==> src/rtl/grey_mode_ctrl.sv <==
// Grey/binary mode controller: debounced switches commit on frame start (1-cycle latency after rise).
// Optional ADAPTIVE_THRESH_EN: per-frame mean of the first 65536 pixels becomes the binary threshold.
module grey_mode_ctrl #(
  parameter logic [15:0] DEBOUNCE_CYC   = 16'd50000,
  parameter logic [11:0] DEFAULT_THRESH = 12'd2000
) (
  input  logic        iCLK,
  input  logic        iRST_N,
  input  logic        iGRAY_SW,
  input  logic        iBINARY_SW,
  input  logic        iFVAL,
  input  logic        iDVAL,
  input  logic [11:0] iGREY,
  output logic        oGRAY_MODE,
  output logic        oBINARY_MODE,
  output logic [11:0] oTHRESHOLD,
  output logic        oMODE_CHG
);

  // Index 0 = grey switch, index 1 = binary switch.
  logic [1:0]  r_sync1;
  logic [1:0]  r_sync2;
  logic [1:0]  r_db;
  logic [15:0] r_db_cnt [2];
  logic        r_fval_d;
  logic        r_gray_mode;
  logic        r_bin_mode;
  logic        r_mode_chg;

  logic        w_rise;
  logic        w_fall;
  logic        w_gray_new;
  logic        w_bin_new;
  logic [15:0] w_db_last;

  assign w_db_last  = DEBOUNCE_CYC - 16'd1;
  assign w_rise     = iFVAL & ~r_fval_d;
  assign w_fall     = ~iFVAL & r_fval_d;
  assign w_gray_new = r_db[0];
  assign w_bin_new  = r_db[1] & r_db[0];

  always_ff @(posedge iCLK or negedge iRST_N) begin
    if (!iRST_N) begin
      r_sync1 <= 2'b00;
      r_sync2 <= 2'b00;
    end else begin
      r_sync1 <= {iBINARY_SW, iGRAY_SW};
      r_sync2 <= r_sync1;
    end
  end

  // A switch must disagree with its debounced value for DEBOUNCE_CYC straight cycles.
  always_ff @(posedge iCLK or negedge iRST_N) begin
    if (!iRST_N) begin
      r_db <= 2'b00;
      for (int k = 0; k < 2; k++) r_db_cnt[k] <= 16'd0;
    end else begin
      for (int k = 0; k < 2; k++) begin
        if (r_sync2[k] != r_db[k]) begin
          if (r_db_cnt[k] == w_db_last) begin
            r_db[k]     <= r_sync2[k];
            r_db_cnt[k] <= 16'd0;
          end else begin
            r_db_cnt[k] <= r_db_cnt[k] + 16'd1;
          end
        end else begin
          r_db_cnt[k] <= 16'd0;
        end
      end
    end
  end

  // Reset to 1 so a frame already running at reset release is not seen as a start.
  always_ff @(posedge iCLK or negedge iRST_N) begin
    if (!iRST_N) r_fval_d <= 1'b1;
    else         r_fval_d <= iFVAL;
  end

  always_ff @(posedge iCLK or negedge iRST_N) begin
    if (!iRST_N) begin
      r_gray_mode <= 1'b0;
      r_bin_mode  <= 1'b0;
      r_mode_chg  <= 1'b0;
    end else if (w_rise) begin
      r_gray_mode <= w_gray_new;
      r_bin_mode  <= w_bin_new;
      r_mode_chg  <= (w_gray_new != r_gray_mode) | (w_bin_new != r_bin_mode);
    end else begin
      r_mode_chg  <= 1'b0;
    end
  end

  assign oGRAY_MODE   = r_gray_mode;
  assign oBINARY_MODE = r_bin_mode;
  assign oMODE_CHG    = r_mode_chg;

`ifdef ADAPTIVE_THRESH_EN
  typedef enum logic [1:0] {S_IDLE, S_ACCUM, S_HOLD, S_UPDATE} state_t;

  state_t      r_state;
  state_t      w_state_nxt;
  logic [27:0] r_sum;
  logic [16:0] r_count;
  logic [11:0] r_thresh;
  logic        w_pix;
  logic        w_clr;
  logic        w_acc;
  logic        w_load;

  assign w_pix = iFVAL & iDVAL;

  always_ff @(posedge iCLK or negedge iRST_N) begin
    if (!iRST_N) r_state <= S_IDLE;
    else         r_state <= w_state_nxt;
  end

  always_comb begin
    w_state_nxt = r_state;
    case (r_state)
      S_IDLE:   if (w_rise) w_state_nxt = S_ACCUM;
      S_ACCUM: begin
        if (w_fall)                                w_state_nxt = S_IDLE;
        else if (w_pix && r_count == 17'd65535)    w_state_nxt = S_HOLD;
      end
      S_HOLD:   if (w_fall) w_state_nxt = S_UPDATE;
      // A new frame may start right in the update cycle.
      S_UPDATE: w_state_nxt = w_rise ? S_ACCUM : S_IDLE;
      default:  w_state_nxt = S_IDLE;
    endcase
  end

  always_comb begin
    w_clr  = (w_state_nxt == S_ACCUM) && (r_state != S_ACCUM);
    w_acc  = (r_state == S_ACCUM) && w_pix;
    w_load = (r_state == S_UPDATE);
  end

  always_ff @(posedge iCLK or negedge iRST_N) begin
    if (!iRST_N) begin
      r_sum   <= 28'd0;
      r_count <= 17'd0;
    end else if (w_clr) begin
      r_sum   <= 28'd0;
      r_count <= 17'd0;
    end else if (w_acc) begin
      r_sum   <= r_sum + {16'd0, iGREY};
      r_count <= r_count + 17'd1;
    end
  end

  // Sum of exactly 65536 pixels: the top 12 bits are the frame mean.
  always_ff @(posedge iCLK or negedge iRST_N) begin
    if (!iRST_N)     r_thresh <= DEFAULT_THRESH;
    else if (w_load) r_thresh <= r_sum[27:16];
  end

  assign oTHRESHOLD = r_thresh;
`else
  logic w_unused_pix;
  assign w_unused_pix = ^{iDVAL, iGREY};
  assign oTHRESHOLD   = DEFAULT_THRESH;
`endif

endmodule

==> config.mk <==
export PLATFORM = asap7
export DESIGN_NAME = grey_mode_ctrl
export DESIGN_NICKNAME = d
export VERILOG_FILES = /design/src/rtl/grey_mode_ctrl.sv
export SDC_FILE = /design/constraint.sdc
export NUM_CORES = 1
export LEC_CHECK = 0
export BUFFER_PORTS_ARGS = -buffer_cell BUFx2_ASAP7_75t_R
export CORE_ASPECT_RATIO = 0.9
export CORE_UTILIZATION = 55
export CORNER = TC
export DETAILED_ROUTE_END_ITERATION = 10
export GPL_ROUTABILITY_DRIVEN = 0
export PLACE_DENSITY_LB_ADDON = 0.25
export SYNTH_ARGS = -nofsm -noshare
export SYNTH_HDL_FRONTEND = slang
export SYNTH_SLANG_ARGS = --single-unit
==> constraint.sdc <==
# times in ps, capacitances in fF
create_clock -name iCLK -period 378 [get_ports iCLK]
set_input_delay 75.6 -clock iCLK [delete_from_list [all_inputs] [get_ports iCLK]]
set_output_delay 75.6 -clock iCLK [all_outputs]
set_load 5 [all_outputs]
==> out/summary.json, run 1 <==
{
  "run_status": {
    "run_status": "finished clean"
  },
  "synthesis": {
    "mean_instance_size_in_the_synthesized_netlist_um2": 0.158,
    "synth_seq_cells": 42,
    "post_synth_instance_area_um2": 29.8,
    "synth_warnings": 1,
    "syn_inst": 189,
    "number_of_different_library_cells_in_the_post_synthesis_netlist": 25,
    "sequential_fraction_of_the_synthesis_area": 0.534
  },
  "detailed_routing": {
    "via_count": 1810,
    "route.detailed.wl_per_inst_um": 1.49,
    "post-route-drc-count": 0,
    "drt_first_pass_iters": 4,
    "antenna_left": 0,
    "per_cell_via_count_in_the_routed_design": 6.22,
    "drt_first_iter_violations": 62,
    "postRouteWirelength_um": 434
  },
  "clock_network": {
    "cts_setup_buffers": 0,
    "clk_latency_ps": 54,
    "clock_tree.root_cell": "BUFx2_ASAP7_75t_R",
    "ctsResizeCount": 0,
    "cts_max_level": 2,
    "max-clock-path-buffers": 2,
    "cts_hold_repair.buffers": 0,
    "cts_tree": "built",
    "clock-sinks": 42,
    "numCtsBuffers": 5,
    "worst_setup_hold_path_clk_slew_ps": 37
  },
  "global_routing": {
    "grt_pass1_wl_um": 745,
    "grt_util_all_layers": 0.0661,
    "grt_remaining_overflow": 0,
    "first_global_vias": 1657,
    "largest_net_degree_at_the_start_of_global_routing": 43
  },
  "worst_setup_path": {
    "reg_to_reg_endpoint": "r_db_cnt[14]",
    "cp-end-kind": "flip-flop",
    "worstReg2RegStart": "r_db_cnt[1]",
    "worstSetupStartpointType": "flip-flop",
    "critPathMaxFanout": 10,
    "r2r_cells": 4,
    "critical_path_required_ps": 415,
    "worst-setup-path-type": "reg2reg",
    "cp.arrival_ps": 343,
    "r2r_slack_ps": 72
  },
  "timing": {
    "min_period_over_period": 0.809,
    "timing.slew.headroom": 0.436,
    "worst_skew_ps": 5.37,
    "post-route-worst-setup-slack_ps": 72.2,
    "slew_violations": 0,
    "timing.setup.tns_ps": 0,
    "tightestPinTransition_ps": 181,
    "finalHoldViolCount": 0,
    "timing.final.crit_period_ps": 306,
    "fmaxAchievable_ghz": 3.27,
    "grt_setup_unrepaired": "no",
    "setup-violations-final": 0,
    "finalHoldWorstSlack_ps": 16.2
  },
  "power": {
    "power.ir.vdd_worst_mv": 1.31,
    "leakagePower_nw": 20.3,
    "power_mw": 0.185,
    "power.density_nw_per_um2": 5480
  },
  "min_path": {
    "hold_path.startpoint": "iGRAY_SW",
    "timing.hold.worst_endpoint": "r_sync1[0]",
    "holdCritPathClass": "in2reg",
    "hold-path-cell-count": 1
  },
  "die": {
    "core_area_um2": 52.1,
    "rows": 25,
    "die_area_um2": 87.7,
    "die_boundary_width_um": 9.76,
    "start_util": 0.572,
    "design.portCount": 33,
    "die-height_um": 8.99
  },
  "cells_and_area": {
    "nNetsFinal": 258,
    "final_cell_mix": "TIEHIx1_ASAP7_75t_R, DFFASRHQNx1_ASAP7_75t_R, AND3x1_ASAP7_75t_R",
    "final-instance-count-excl-fill": 291,
    "finalCoreUtilization": 0.647,
    "synthToLayoutAreaGrowth_pct": 13.1,
    "post-route-cell-area_um2": 33.7,
    "fraction_of_layout_cells_with_a_size_suffix_above_1": 0.191,
    "antenna-diode-count": 0,
    "most_common_cell_after_layout_fill_and_taps_aside": "TIEHIx1_ASAP7_75t_R"
  },
  "placement": {
    "detailed_place.area_um2": 32.9,
    "quantity_of_i_o_buffers_inserted_on_ports": 7,
    "hpwlAfterDp_um": 312,
    "dp.cells": 283,
    "pre_cts_ws_ps": 84.4
  },
  "job": {
    "maxCapViolCount": 0
  }
}
## worst max-delay path by stage
stage,startpoint,endpoint,slack (ps),cells after the start
after global placement,r_db_cnt[1],r_db_cnt[14],86,4
final,r_db_cnt[1],r_db_cnt[14],72,4
after detailed placement,r_db_cnt[1],r_db_cnt[14],84,4
after CTS,r_db_cnt[1],r_db_cnt[14],75,4
after floorplan,r_db_cnt[16],r_db_cnt[30],95,5
after global routing,r_db_cnt[1],r_db_cnt[14],64,4
## per-layer routing
metal,vias up,track usage,wire (µm)
M1,686,-,-
M2,1016,0.155,171
M3,96,0.124,209
M4,12,0.0261,43
M5,0,0.0186,10
M6,0,0,0
M7,-,0,0
## sequential cells by signal, summed over array words and instances, names as in the netlist
signal,cells
oGRAY_MODE,1
r_sync1,2
oBINARY_MODE,1
r_db_cnt,32
r_sync2,2
oMODE_CHG,1
r_db,2
r_fval_d,1
## logic make-up after synthesis
family	after synthesis	share of synthesized area
AO/OA/AOI/OAI	18	0.0694
XOR/XNOR	10	0.0538
buffers and inverters	25	0.0553
flip-flops	42	0.534
other	2	0.00293
AND/OR/NAND/NOR	92	0.285
## layout make-up
type / count / area (µm²)
clock buffer: 8 / 0.816
fill: 288 / 18.4
inverter: 9 / 0.394
multi-input combinational: 120 / 12.2
sequential: 42 / 15.9
tap: 50 / 1.46
tie: 54 / 2.36
timing repair buffer: 8 / 0.598
## critical path, stage by stage, from the launching register on
cell	delay (ps)
DFFASRHQNx1_ASAP7_75t_R	83
OR5x1_ASAP7_75t_R	82
OR4x1_ASAP7_75t_R	62
XOR2x2_ASAP7_75t_R	41
AND2x2_ASAP7_75t_R	19
## power by group
group          internal [mW]  switching [mW]  total [mW]  leakage [nW]
Clock                 0.0359          0.0402      0.0762         0.955
Combinational        0.00656          0.0157      0.0222          13.1
Sequential            0.0822         0.00406      0.0862          6.27
## synth_stat cells
master                   number  area [µm²]
INVx1_ASAP7_75t_R             9       0.394
BUFx2_ASAP7_75t_R            14        1.02
AND4x1_ASAP7_75t_R            2       0.204
AND2x2_ASAP7_75t_R            8       0.700
BUFx3_ASAP7_75t_R             1      0.0875
OR5x1_ASAP7_75t_R             4       0.467
AND2x4_ASAP7_75t_R            1       0.146
BUFx6f_ASAP7_75t_R            1       0.146
AND5x1_ASAP7_75t_R            1       0.117
XOR2x2_ASAP7_75t_R           10        1.60
OR4x1_ASAP7_75t_R             9       0.919
OR4x2_ASAP7_75t_R             2       0.233
OAI21x1_ASAP7_75t_R           9        1.05
AOI21x1_ASAP7_75t_R           6       0.700
AND3x1_ASAP7_75t_R           24        2.10
AND3x2_ASAP7_75t_R            1       0.102
OR3x1_ASAP7_75t_R            14        1.22
OR2x2_ASAP7_75t_R             5       0.437
OA21x2_ASAP7_75t_R            2       0.204
DFFASRHQNx1_ASAP7_75t_R      42        15.9
TIEHIx1_ASAP7_75t_R           1      0.0437
TIELOx1_ASAP7_75t_R           1      0.0437
NOR2x1_ASAP7_75t_R            2       0.175
OA211x2_ASAP7_75t_R           1       0.117
NAND2x1_ASAP7_75t_R          19        1.66
No activity file was read; power rests on OpenSTA's default activity.
==> run 2, diff against run 1 <==
--- a/config.mk
+++ b/config.mk
@@ -5,9 +5,10 @@
 export SDC_FILE = /design/constraint.sdc
 export NUM_CORES = 1
 export LEC_CHECK = 0
+export ABC_AREA = 1
 export BUFFER_PORTS_ARGS = -buffer_cell BUFx2_ASAP7_75t_R
 export CORE_ASPECT_RATIO = 0.9
-export CORE_UTILIZATION = 55
+export CORE_UTILIZATION = 53
 export CORNER = TC
 export DETAILED_ROUTE_END_ITERATION = 10
 export GPL_ROUTABILITY_DRIVEN = 0
==> constraint.sdc (replaced) <==
# times in ps, capacitances in fF
create_clock -name iCLK -period 275 [get_ports iCLK]
set_input_delay 55 -clock iCLK [delete_from_list [all_inputs] [get_ports iCLK]]
set_output_delay 55 -clock iCLK [all_outputs]
set_load 5 [all_outputs]
==> run 2 against run 1 <==
Against the previous run: critical path depth increased by 2; combinational power increased by 23%; design area increased by 30%; highest routed layer unchanged; sequential cell count unchanged; first-iteration DRC count decreased by 23%; sequential share of layout area decreased by 11 points; critical path type unchanged; register-to-register slack got worse by 35 ps.
==> out/summary.json, run 2 <==
{
  "run_status": {
    "run_status": {"value": "finished clean", "change": "unchanged"}
  },
  "global_routing": {
    "top_usage_layer": {"value": "M2", "change": "unchanged"},
    "grt_util_m2": {"value": 0.175, "change": "was 0.155"},
    "grt_util_all_layers": {"value": 0.0699, "change": "was 0.0661"},
    "grt_pass1_wl": {"value": 1.02, "unit": "mm", "change": "was 745 µm"},
    "first_global_vias": {"value": 2255, "change": "was 1,657"},
    "gr-usage-m4": {"value": 0.0229, "change": "was 0.0261"},
    "largest_net_degree_at_the_start_of_global_routing": {"value": 21, "change": "was 43"},
    "use_m3": {"value": 0.129, "change": "was 0.124"},
    "grt_remaining_overflow": {"value": 0, "change": "unchanged"}
  },
  "synthesis": {
    "mean_instance_size_in_the_synthesized_netlist": {"value": 0.134, "unit": "µm²", "change": "was 0.158 µm²"},
    "sequential_fraction_of_the_synthesis_area": {"value": 0.407, "change": "was 0.534"},
    "synth_top_area_cell": {"value": "DFFASRHQNx1_ASAP7_75t_R", "change": "unchanged"},
    "post_synth_main_area_contributors": {"value": "DFFASRHQNx1_ASAP7_75t_R, NOR2x1_ASAP7_75t_R, NAND2x1_ASAP7_75t_R", "change": "was DFFASRHQNx1_ASAP7_75t_R, AND3x1_ASAP7_75t_R, NAND2x1_ASAP7_75t_R"},
    "synth_warnings": {"value": 1, "change": "unchanged"},
    "synth_seq_cells": {"value": 42, "change": "unchanged"},
    "synth_top_cell_area_share": {"value": 0.407, "change": "was 0.534"},
    "post_synth_instance_area": {"value": 39.2, "unit": "µm²", "change": "was 29.8 µm²"},
    "ys_dominant_reg_cell": {"value": "DFFASRHQNx1_ASAP7_75t_R", "change": "unchanged"},
    "number_of_different_library_cells_in_the_post_synthesis_netlist": {"value": 23, "change": "was 25"},
    "synth_top_cells_by_count": {"value": "NOR2x1_ASAP7_75t_R, NAND2x1_ASAP7_75t_R, DFFASRHQNx1_ASAP7_75t_R, INVx1_ASAP7_75t_R, AOI21x1_ASAP7_75t_R", "change": "was DFFASRHQNx1_ASAP7_75t_R, AND3x1_ASAP7_75t_R, NAND2x1_ASAP7_75t_R, BUFx2_ASAP7_75t_R, OR3x1_ASAP7_75t_R"},
    "async_flop_share": {"value": 1.00, "change": "unchanged"},
    "syn_inst": {"value": 292, "change": "was 189"},
    "post-synth-top-count-cell": {"value": "NOR2x1_ASAP7_75t_R", "change": "was DFFASRHQNx1_ASAP7_75t_R"}
  },
  "timing": {
    "tightestPinTransition": {"value": 97.3, "unit": "ps", "change": "was 181 ps"},
    "timing.slew.headroom": {"value": 0.696, "change": "was 0.436"},
    "fmaxAchievable": {"value": 4.20, "unit": "GHz", "change": "was 3.27 GHz"},
    "post-route-worst-setup-slack": {"value": 36.9, "unit": "ps", "change": "was 72.2 ps"},
    "setup-violations-final": {"value": 0, "change": "unchanged"},
    "timing.setup.tns": {"value": 0, "unit": "ps", "change": "unchanged"},
    "slew_violations": {"value": 0, "change": "unchanged"},
    "finalHoldViolCount": {"value": 0, "change": "unchanged"},
    "min_period_over_period": {"value": 0.866, "change": "was 0.809"},
    "grt_setup_unrepaired": {"value": "no", "change": "unchanged"},
    "timing.final.crit_period": {"value": 238, "unit": "ps", "change": "was 306 ps"},
    "worst_skew": {"value": 4.86, "unit": "ps", "change": "was 5.37 ps"}
  },
  "die": {
    "rows": {"value": 29, "change": "was 25"},
    "core_area": {"value": 70.6, "unit": "µm²", "change": "was 52.1 µm²"},
    "start_util": {"value": 0.555, "change": "was 0.572"},
    "design.portCount": {"value": 33, "change": "unchanged"},
    "die_boundary_width": {"value": 11.1, "unit": "µm", "change": "was 9.76 µm"},
    "die-height": {"value": 10.2, "unit": "µm", "change": "was 8.99 µm"},
    "die_area": {"value": 112, "unit": "µm²", "change": "was 87.7 µm²"}
  },
  "cells_and_area": {
    "filler_cell_count": {"value": 410, "change": "was 288"},
    "synthToLayoutAreaGrowth": {"value": 11.7, "unit": "%", "change": "was 13.1%"},
    "registers.top_by_ff_count": {"value": "r_db_cnt", "change": "unchanged"},
    "post-route-cell-area": {"value": 43.8, "unit": "µm²", "change": "was 33.7 µm²"},
    "most_common_cell_after_layout_fill_and_taps_aside": {"value": "NOR2x1_ASAP7_75t_R", "change": "was TIEHIx1_ASAP7_75t_R"},
    "antenna-diode-count": {"value": 0, "change": "unchanged"},
    "nNetsFinal": {"value": 367, "change": "was 258"},
    "fraction_of_layout_cells_with_a_size_suffix_above_1": {"value": 0.171, "change": "was 0.191"},
    "final_cell_mix": {"value": "NOR2x1_ASAP7_75t_R, NAND2x1_ASAP7_75t_R, TIEHIx1_ASAP7_75t_R", "change": "was TIEHIx1_ASAP7_75t_R, DFFASRHQNx1_ASAP7_75t_R, AND3x1_ASAP7_75t_R"},
    "largest_reg_flops": {"value": 32, "change": "unchanged"},
    "finalCoreUtilization": {"value": 0.620, "change": "was 0.647"}
  },
  "job": {
    "maxCapViolCount": {"value": 0, "change": "unchanged"}
  },
  "detailed_routing": {
    "wl_m2": {"value": 250, "unit": "µm", "change": "was 171 µm"},
    "drt_first_iter_violations": {"value": 48, "change": "was 62"},
    "m4WireLength": {"value": 58, "unit": "µm", "change": "was 43 µm"},
    "post-route-drc-count": {"value": 0, "change": "unchanged"},
    "via_count": {"value": 2368, "change": "was 1,810"},
    "route.detailed.wl_per_inst": {"value": 1.43, "unit": "µm", "change": "was 1.49 µm"},
    "m3RoutedLength": {"value": 266, "unit": "µm", "change": "was 209 µm"},
    "per_cell_via_count_in_the_routed_design": {"value": 5.80, "change": "was 6.22"},
    "postRouteWirelength": {"value": 585, "unit": "µm", "change": "was 434 µm"},
    "antenna_left": {"value": 0, "change": "unchanged"},
    "drt_first_pass_iters": {"value": 2, "change": "was 4"}
  },
  "power": {
    "power.ir.vdd_worst": {"value": 2.51, "unit": "mV", "change": "was 1.31 mV"},
    "power.density": {"value": 5750, "unit": "nW/µm²", "change": "was 5480 nW/µm²"},
    "leakagePower": {"value": 27.3, "unit": "nW", "change": "was 20.3 nW"},
    "power": {"value": 0.252, "unit": "mW", "change": "was 0.185 mW"}
  },
  "clock_network": {
    "worst_setup_hold_path_clk_slew": {"value": 38, "unit": "ps", "change": "was 37 ps"},
    "cts_hold_repair.buffers": {"value": 3, "change": "was 0"},
    "cts_max_level": {"value": 2, "change": "unchanged"},
    "cts_setup_buffers": {"value": 0, "change": "unchanged"},
    "clock_tree.root_cell": {"value": "BUFx2_ASAP7_75t_R", "change": "unchanged"},
    "numCtsBuffers": {"value": 5, "change": "unchanged"},
    "clk_latency": {"value": 54, "unit": "ps", "change": "about the same"},
    "clock-sinks": {"value": 42, "change": "unchanged"},
    "cts_tree": {"value": "built", "change": "unchanged"},
    "ctsResizeCount": {"value": 0, "change": "unchanged"},
    "max-clock-path-buffers": {"value": 2, "change": "unchanged"}
  },
  "worst_setup_path": {
    "r2r_slack": {"value": 37, "unit": "ps", "change": "was 72 ps"},
    "reg_to_reg_endpoint": {"value": "r_db_cnt[9]", "change": "was r_db_cnt[14]"},
    "critPathMaxFanout": {"value": 7, "change": "was 10"},
    "setup.worst_path.start": {"value": "r_db_cnt[0]", "change": "was r_db_cnt[1]"},
    "r2r_cells": {"value": 6, "change": "was 4"},
    "cp.arrival": {"value": 273, "unit": "ps", "change": "was 343 ps"},
    "worstSetupStartpointType": {"value": "flip-flop", "change": "unchanged"},
    "cp-endpoint": {"value": "r_db_cnt[9]", "change": "was r_db_cnt[14]"},
    "critical_path_required": {"value": 310, "unit": "ps", "change": "was 415 ps"},
    "worstReg2RegStart": {"value": "r_db_cnt[0]", "change": "was r_db_cnt[1]"},
    "cp-end-kind": {"value": "flip-flop", "change": "unchanged"},
    "worst-setup-path-type": {"value": "reg2reg", "change": "unchanged"}
  },
  "placement": {
    "pre_cts_ws": {"value": 40.0, "unit": "ps", "change": "was 84.4 ps"},
    "detailed_place.area": {"value": 42.6, "unit": "µm²", "change": "was 32.9 µm²"},
    "hpwlAfterDp": {"value": 463, "unit": "µm", "change": "was 312 µm"},
    "quantity_of_i_o_buffers_inserted_on_ports": {"value": 7, "change": "unchanged"}
  },
  "min_path": {
    "holdCritPathClass": {"value": "in2async", "change": "was in2reg"}
  }
}
==> run 2: cell types whose count changed after synthesis, sizes merged, moves of 4 or more <==
cell   before  now
AO21        0   11
AND3       25   10
INV         9   38
AOI21       6   13
NAND3       0    7
OR5         4    0
OR3        14    0
NAND2      19   52
OR4        11    0
NOR2        2   65
==> run 2: per-layer routing <==
metal  part of all wire  up-vias
M1                    -      936
M4                0.099       12
M6                    0        0
M3                 0.45      103
M7                    0        -
M5                0.017        0
M2                 0.43     1317
==> run 2: how the worst min path moves through the flow <==
stage	to	slack [ps]	from	depth (start not counted)
global route	r_db_cnt[19]	4	iRST_N	1
floorplan	r_fval_d	28	iRST_N	0
detailed placement	r_sync2[0]	48	r_sync1[0]	1
CTS	r_db_cnt[19]	4	iRST_N	1
finish	r_db_cnt[19]	0.9	iRST_N	1
global placement	r_sync2[1]	47	r_sync1[1]	1
==> run 2: worst max-delay path: stages (launching register included) <==
cell	delay [ps]
DFFASRHQNx1_ASAP7_75t_R	85
NOR2x2_ASAP7_75t_R	30
NAND2x2_ASAP7_75t_R	27
NOR2x2_ASAP7_75t_R	28
INVx1_ASAP7_75t_R	18
OAI21x1_ASAP7_75t_R	13
AOI21x1_ASAP7_75t_R	14
==> run 2: power by group <==
part / switching, mW / total (mW) / internal [mW]
Clock: 0.0574 / 0.112 / 0.0549
Combinational: 0.0208 / 0.0272 / 0.00642
Sequential: 0.00409 / 0.112 / 0.108
Total: 0.0823 / 0.252 / 0.169
==> run 2: cell type report <==
type	instances	area, µm²	share of cell area
clock buffer	8	0.889	0.0203
inverter	38	1.69	0.0387
multi-input combinational	196	20.3	0.464
sequential	42	15.9	0.364
tap	58	1.69	0.0387
tie	54	2.36	0.0540
timing repair buffer	12	0.904	0.0207
==> run 2: per-stage QoR <==
step,cells,hold WS (ps)
final,408,0.950
after floorplan,344,28.3
after global routing,408,3.82
after CTS,408,4.34
after detailed placement,397,47.8
after global placement,397,46.8
==> run 2: cells by family (layout without fill, tap and decap cells) <==
| family | count (synthesis) | after routing | share of synthesized area |
|---|---|---|---|
| xor+xnor | 10 | 10 | 0.0410 |
| other cells | 2 | 54 | 0.00223 |
| simple gates | 150 | 150 | 0.379 |
| buf+inv | 52 | 58 | 0.0730 |
| flops | 42 | 42 | 0.407 |
| compound gates | 36 | 36 | 0.0987 |
==> run 3, diff against run 2 <==
--- a/config.mk
+++ b/config.mk
@@ -5,10 +5,9 @@
 export SDC_FILE = /design/constraint.sdc
 export NUM_CORES = 1
 export LEC_CHECK = 0
-export ABC_AREA = 1
 export BUFFER_PORTS_ARGS = -buffer_cell BUFx2_ASAP7_75t_R
 export CORE_ASPECT_RATIO = 0.9
-export CORE_UTILIZATION = 53
+export CORE_UTILIZATION = 52
 export CORNER = TC
 export DETAILED_ROUTE_END_ITERATION = 10
 export GPL_ROUTABILITY_DRIVEN = 0
==> run 3 against run 2 <==
Against the previous run: combinational power up 36%; design area down 18%; cell count down 22%; largest cell class is now sequential cells; power down 6.0%; routed wire length down 24%; die area down 18%; sequential power up 4%.
==> out/summary.json, run 3 (synthesis gave the netlist of run 1 again) <==
{
  "detailed_routing": {
    "post-route-drc-count": {"value": 0, "change": "unchanged"},
    "via_count": {"value": 1903, "change": "was 2,368"},
    "route.detailed.wl_per_inst": {"value": 1.39, "unit": "µm", "change": "was 1.43 µm"},
    "drt_first_iter_violations": {"value": 28, "change": "was 48"},
    "antenna_left": {"value": 0, "change": "unchanged"},
    "postRouteWirelength": {"value": 442, "unit": "µm", "change": "was 585 µm"},
    "drt_first_pass_iters": {"value": 2, "change": "unchanged"},
    "per_cell_via_count_in_the_routed_design": {"value": 6.00, "change": "was 5.80"}
  },
  "timing": {
    "tightestPinTransition": {"value": 105, "unit": "ps", "change": "was 97.3 ps"},
    "finalHoldViolCount": {"value": 0, "change": "unchanged"},
    "timing.setup.tns": {"value": 0, "unit": "ps", "change": "unchanged"},
    "slew_violations": {"value": 0, "change": "unchanged"},
    "timing.slew.headroom": {"value": 0.672, "change": "was 0.696"},
    "setup-violations-final": {"value": 0, "change": "unchanged"},
    "min_period_over_period": {"value": 0.971, "change": "was 0.866"},
    "fmaxAchievable": {"value": 3.75, "unit": "GHz", "change": "was 4.20 GHz"},
    "post-route-worst-setup-slack": {"value": 8.00, "unit": "ps", "change": "was 36.9 ps"},
    "worst_skew": {"value": 5.43, "unit": "ps", "change": "was 4.86 ps"},
    "grt_setup_unrepaired": {"value": "no", "change": "unchanged"},
    "timing.final.crit_period": {"value": 267, "unit": "ps", "change": "was 238 ps"}
  },
  "power": {
    "leakagePower": {"value": 24.6, "unit": "nW", "change": "was 27.3 nW"},
    "power.density": {"value": 6610, "unit": "nW/µm²", "change": "was 5750 nW/µm²"},
    "p_seq_frac": {"value": 0.493, "change": "was 0.445"},
    "share_clk_of_total_power": {"value": 0.351, "change": "was 0.446"},
    "power.ir.vdd_worst": {"value": 2.07, "unit": "mV", "change": "was 2.51 mV"},
    "power.share.switching": {"value": 0.339, "change": "was 0.327"},
    "net_switching_power": {"value": 0.0801, "unit": "mW", "change": "was 0.0823 mW"},
    "pwr-share-comb": {"value": 0.156, "change": "was 0.108"},
    "power": {"value": 0.237, "unit": "mW", "change": "was 0.252 mW"},
    "total_internal_power": {"value": 0.156, "unit": "mW", "change": "was 0.169 mW"}
  },
  "cells_and_area": {
    "registers.top_by_ff_count": {"value": "r_db_cnt", "change": "unchanged"},
    "final_cell_mix": {"value": "TIEHIx1_ASAP7_75t_R, DFFASRHQNx1_ASAP7_75t_R, AND3x1_ASAP7_75t_R", "change": "was NOR2x1_ASAP7_75t_R, NAND2x1_ASAP7_75t_R, TIEHIx1_ASAP7_75t_R"},
    "largest_reg_flops": {"value": 32, "change": "unchanged"},
    "antenna-diode-count": {"value": 0, "change": "unchanged"},
    "nNetsFinal": {"value": 284, "change": "was 367"},
    "most_common_cell_after_layout_fill_and_taps_aside": {"value": "TIEHIx1_ASAP7_75t_R", "change": "was NOR2x1_ASAP7_75t_R"},
    "fraction_of_layout_cells_with_a_size_suffix_above_1": {"value": 0.264, "change": "was 0.171"},
    "synthToLayoutAreaGrowth": {"value": 20.0, "unit": "%", "change": "was 11.7%"}
  },
  "clock_network": {
    "clock-sinks": {"value": 42, "change": "unchanged"},
    "numCtsBuffers": {"value": 5, "change": "unchanged"},
    "cts_tree": {"value": "built", "change": "unchanged"},
    "max-clock-path-buffers": {"value": 2, "change": "unchanged"},
    "clk_latency": {"value": 53, "unit": "ps", "change": "was 54 ps"},
    "clock_tree.root_cell": {"value": "BUFx2_ASAP7_75t_R", "change": "unchanged"},
    "cts_max_level": {"value": 2, "change": "unchanged"},
    "ctsResizeCount": {"value": 0, "change": "unchanged"},
    "worst_setup_hold_path_clk_slew": {"value": 35, "unit": "ps", "change": "was 38 ps"}
  },
  "worst_setup_path": {
    "timing.critical_path.cells": {"value": "OR5x1, OR4x1, XOR2x2, AND2x2", "change": "was NOR2x2, NAND2x2, NOR2x2, INVx1, OAI21x1, AOI21x1"},
    "worstSetupStartpointType": {"value": "flip-flop", "change": "unchanged"},
    "worst-setup-path-type": {"value": "reg2reg", "change": "unchanged"},
    "worstSetupPathDepth": {"value": 4, "change": "was 6"},
    "cp_num_buf_inv": {"value": 0, "change": "was 1"},
    "r2r_cells": {"value": 4, "change": "was 6"},
    "worstReg2RegStart": {"value": "r_db_cnt[2]", "change": "was r_db_cnt[0]"},
    "setup.worst_path.start": {"value": "r_db_cnt[2]", "change": "was r_db_cnt[0]"},
    "critical_path_required": {"value": 312, "unit": "ps", "change": "was 310 ps"},
    "cp-end-kind": {"value": "flip-flop", "change": "unchanged"},
    "critPathTopFamily": {"value": "simple AND/OR/NAND/NOR gates", "change": "unchanged"},
    "timing.critical_path.slowest_cell_delay": {"value": 73, "unit": "ps", "change": "was 85 ps"},
    "reg_to_reg_endpoint": {"value": "r_db_cnt[14]", "change": "was r_db_cnt[9]"},
    "r2r_slack": {"value": 8, "unit": "ps", "change": "was 37 ps"},
    "critPathMaxFanout": {"value": 4, "change": "was 7"},
    "cpMaxStageDelayCell": {"value": "DFFASRHQNx1_ASAP7_75t_R", "change": "unchanged"},
    "cp-endpoint": {"value": "r_db_cnt[14]", "change": "was r_db_cnt[9]"},
    "cp.arrival": {"value": 304, "unit": "ps", "change": "was 273 ps"}
  },
  "min_path": {
    "holdCritPathClass": {"value": "in2async", "change": "unchanged"}
  },
  "die": {
    "die_boundary_width": {"value": 9.98, "unit": "µm", "change": "was 11.1 µm"},
    "rows": {"value": 26, "change": "was 29"},
    "design.portCount": {"value": 33, "change": "unchanged"},
    "die_area": {"value": 91.7, "unit": "µm²", "change": "was 112 µm²"},
    "core_area": {"value": 55.7, "unit": "µm²", "change": "was 70.6 µm²"},
    "die-height": {"value": 9.18, "unit": "µm", "change": "was 10.2 µm"},
    "start_util": {"value": 0.535, "change": "was 0.555"}
  },
  "placement": {
    "hpwlAfterDp": {"value": 333, "unit": "µm", "change": "was 463 µm"},
    "pre_cts_ws": {"value": 11.5, "unit": "ps", "change": "was 40.0 ps"},
    "quantity_of_i_o_buffers_inserted_on_ports": {"value": 7, "change": "unchanged"}
  },
  "global_routing": {
    "grt_pass1_wl": {"value": 746, "unit": "µm", "change": "was 1.02 mm"},
    "first_global_vias": {"value": 1661, "change": "was 2,255"},
    "grt_remaining_overflow": {"value": 0, "change": "unchanged"},
    "grt_util_all_layers": {"value": 0.0629, "change": "was 0.0699"},
    "largest_net_degree_at_the_start_of_global_routing": {"value": 24, "change": "was 21"}
  },
  "run_status": {
    "run_status": {"value": "finished clean", "change": "unchanged"}
  },
  "job": {
    "maxCapViolCount": {"value": 0, "change": "unchanged"}
  }
}
## run 3: changes by cell type in the layout (fill, tap and decap cells not counted), sizes merged, moves of 7 or more
cell / previous run / this run
NAND3: 7 / 0
BUF: 20 / 40
AND3: 10 / 25
AO21: 11 / 0
OR3: 0 / 14
NAND2: 52 / 19
INV: 38 / 9
NOR2: 65 / 2
AOI21: 13 / 6
OR4: 0 / 11
## run 3: repair_timing
item / 4_1_cts / 5_1_grt
setup buffers: 0 / 1
endpoints found under the hold margin: 2 / 1
setup endpoints to repair: 0 / 1
hold buffers: 2 / 1
## run 3: worst min-delay path by stage
stage / from / to / slack, ps / cells past startpoint
after detailed placement: r_sync1[0] / r_sync2[0] / 47 / 1
after global routing: iRST_N / r_db_cnt[25] / 8 / 1
after floorplan: iRST_N / r_fval_d / 28 / 0
after global placement: r_sync1[0] / r_sync2[0] / 47 / 1
final: iRST_N / r_db_cnt[25] / 10 / 1
after CTS: iFVAL / r_fval_d / 1 / 1
## run 3: through the flow
step                hold WS [ps]   util  std cells  instance area [µm²]
CTS                         1.04  0.639        315                 35.6
global placement            47.1  0.627        307                 34.9
finish                      9.66  0.642        317                 35.8
global route                7.66  0.642        317                 35.8
floorplan                   28.3      -        241                 32.1
detailed placement          47.1  0.627        307                 34.9
## run 3: layout make-up
type / count / area [µm²]
Clock buffer: 6 / 0.539
Multi-Input combinational cell: 120 / 12.2
Fill cell: 300 / 19.9
Tap cell: 52 / 1.52
Inverter: 9 / 0.394
Tie cell: 54 / 2.36
Sequential cell: 42 / 15.9
Timing Repair Buffer: 34 / 2.89
## run 3: routing by layer
layer / vias to the layer above / wire [µm] / GRT usage / part of all wire
M1: 736 / - / - / -
M2: 1045 / 183 / 0.160 / 0.41
M3: 108 / 201 / 0.107 / 0.45
M4: 14 / 46 / 0.0260 / 0.10
M5: 0 / 11 / 0.0192 / 0.025
M6: 0 / 0 / 0 / 0
M7: - / 0 / 0 / 0
## run 3: power groups by stage
stage | Sequential [mW] | Combinational, mW | Clock [mW]
floorplan | 0.122 | 0.0267 | 0
global placement | 0.121 | 0.0354 | 0
detailed placement | 0.121 | 0.0357 | 0
CTS | 0.117 | 0.0362 | 0.0847
global route | 0.117 | 0.0391 | 0.0901
finish | 0.117 | 0.0369 | 0.0830
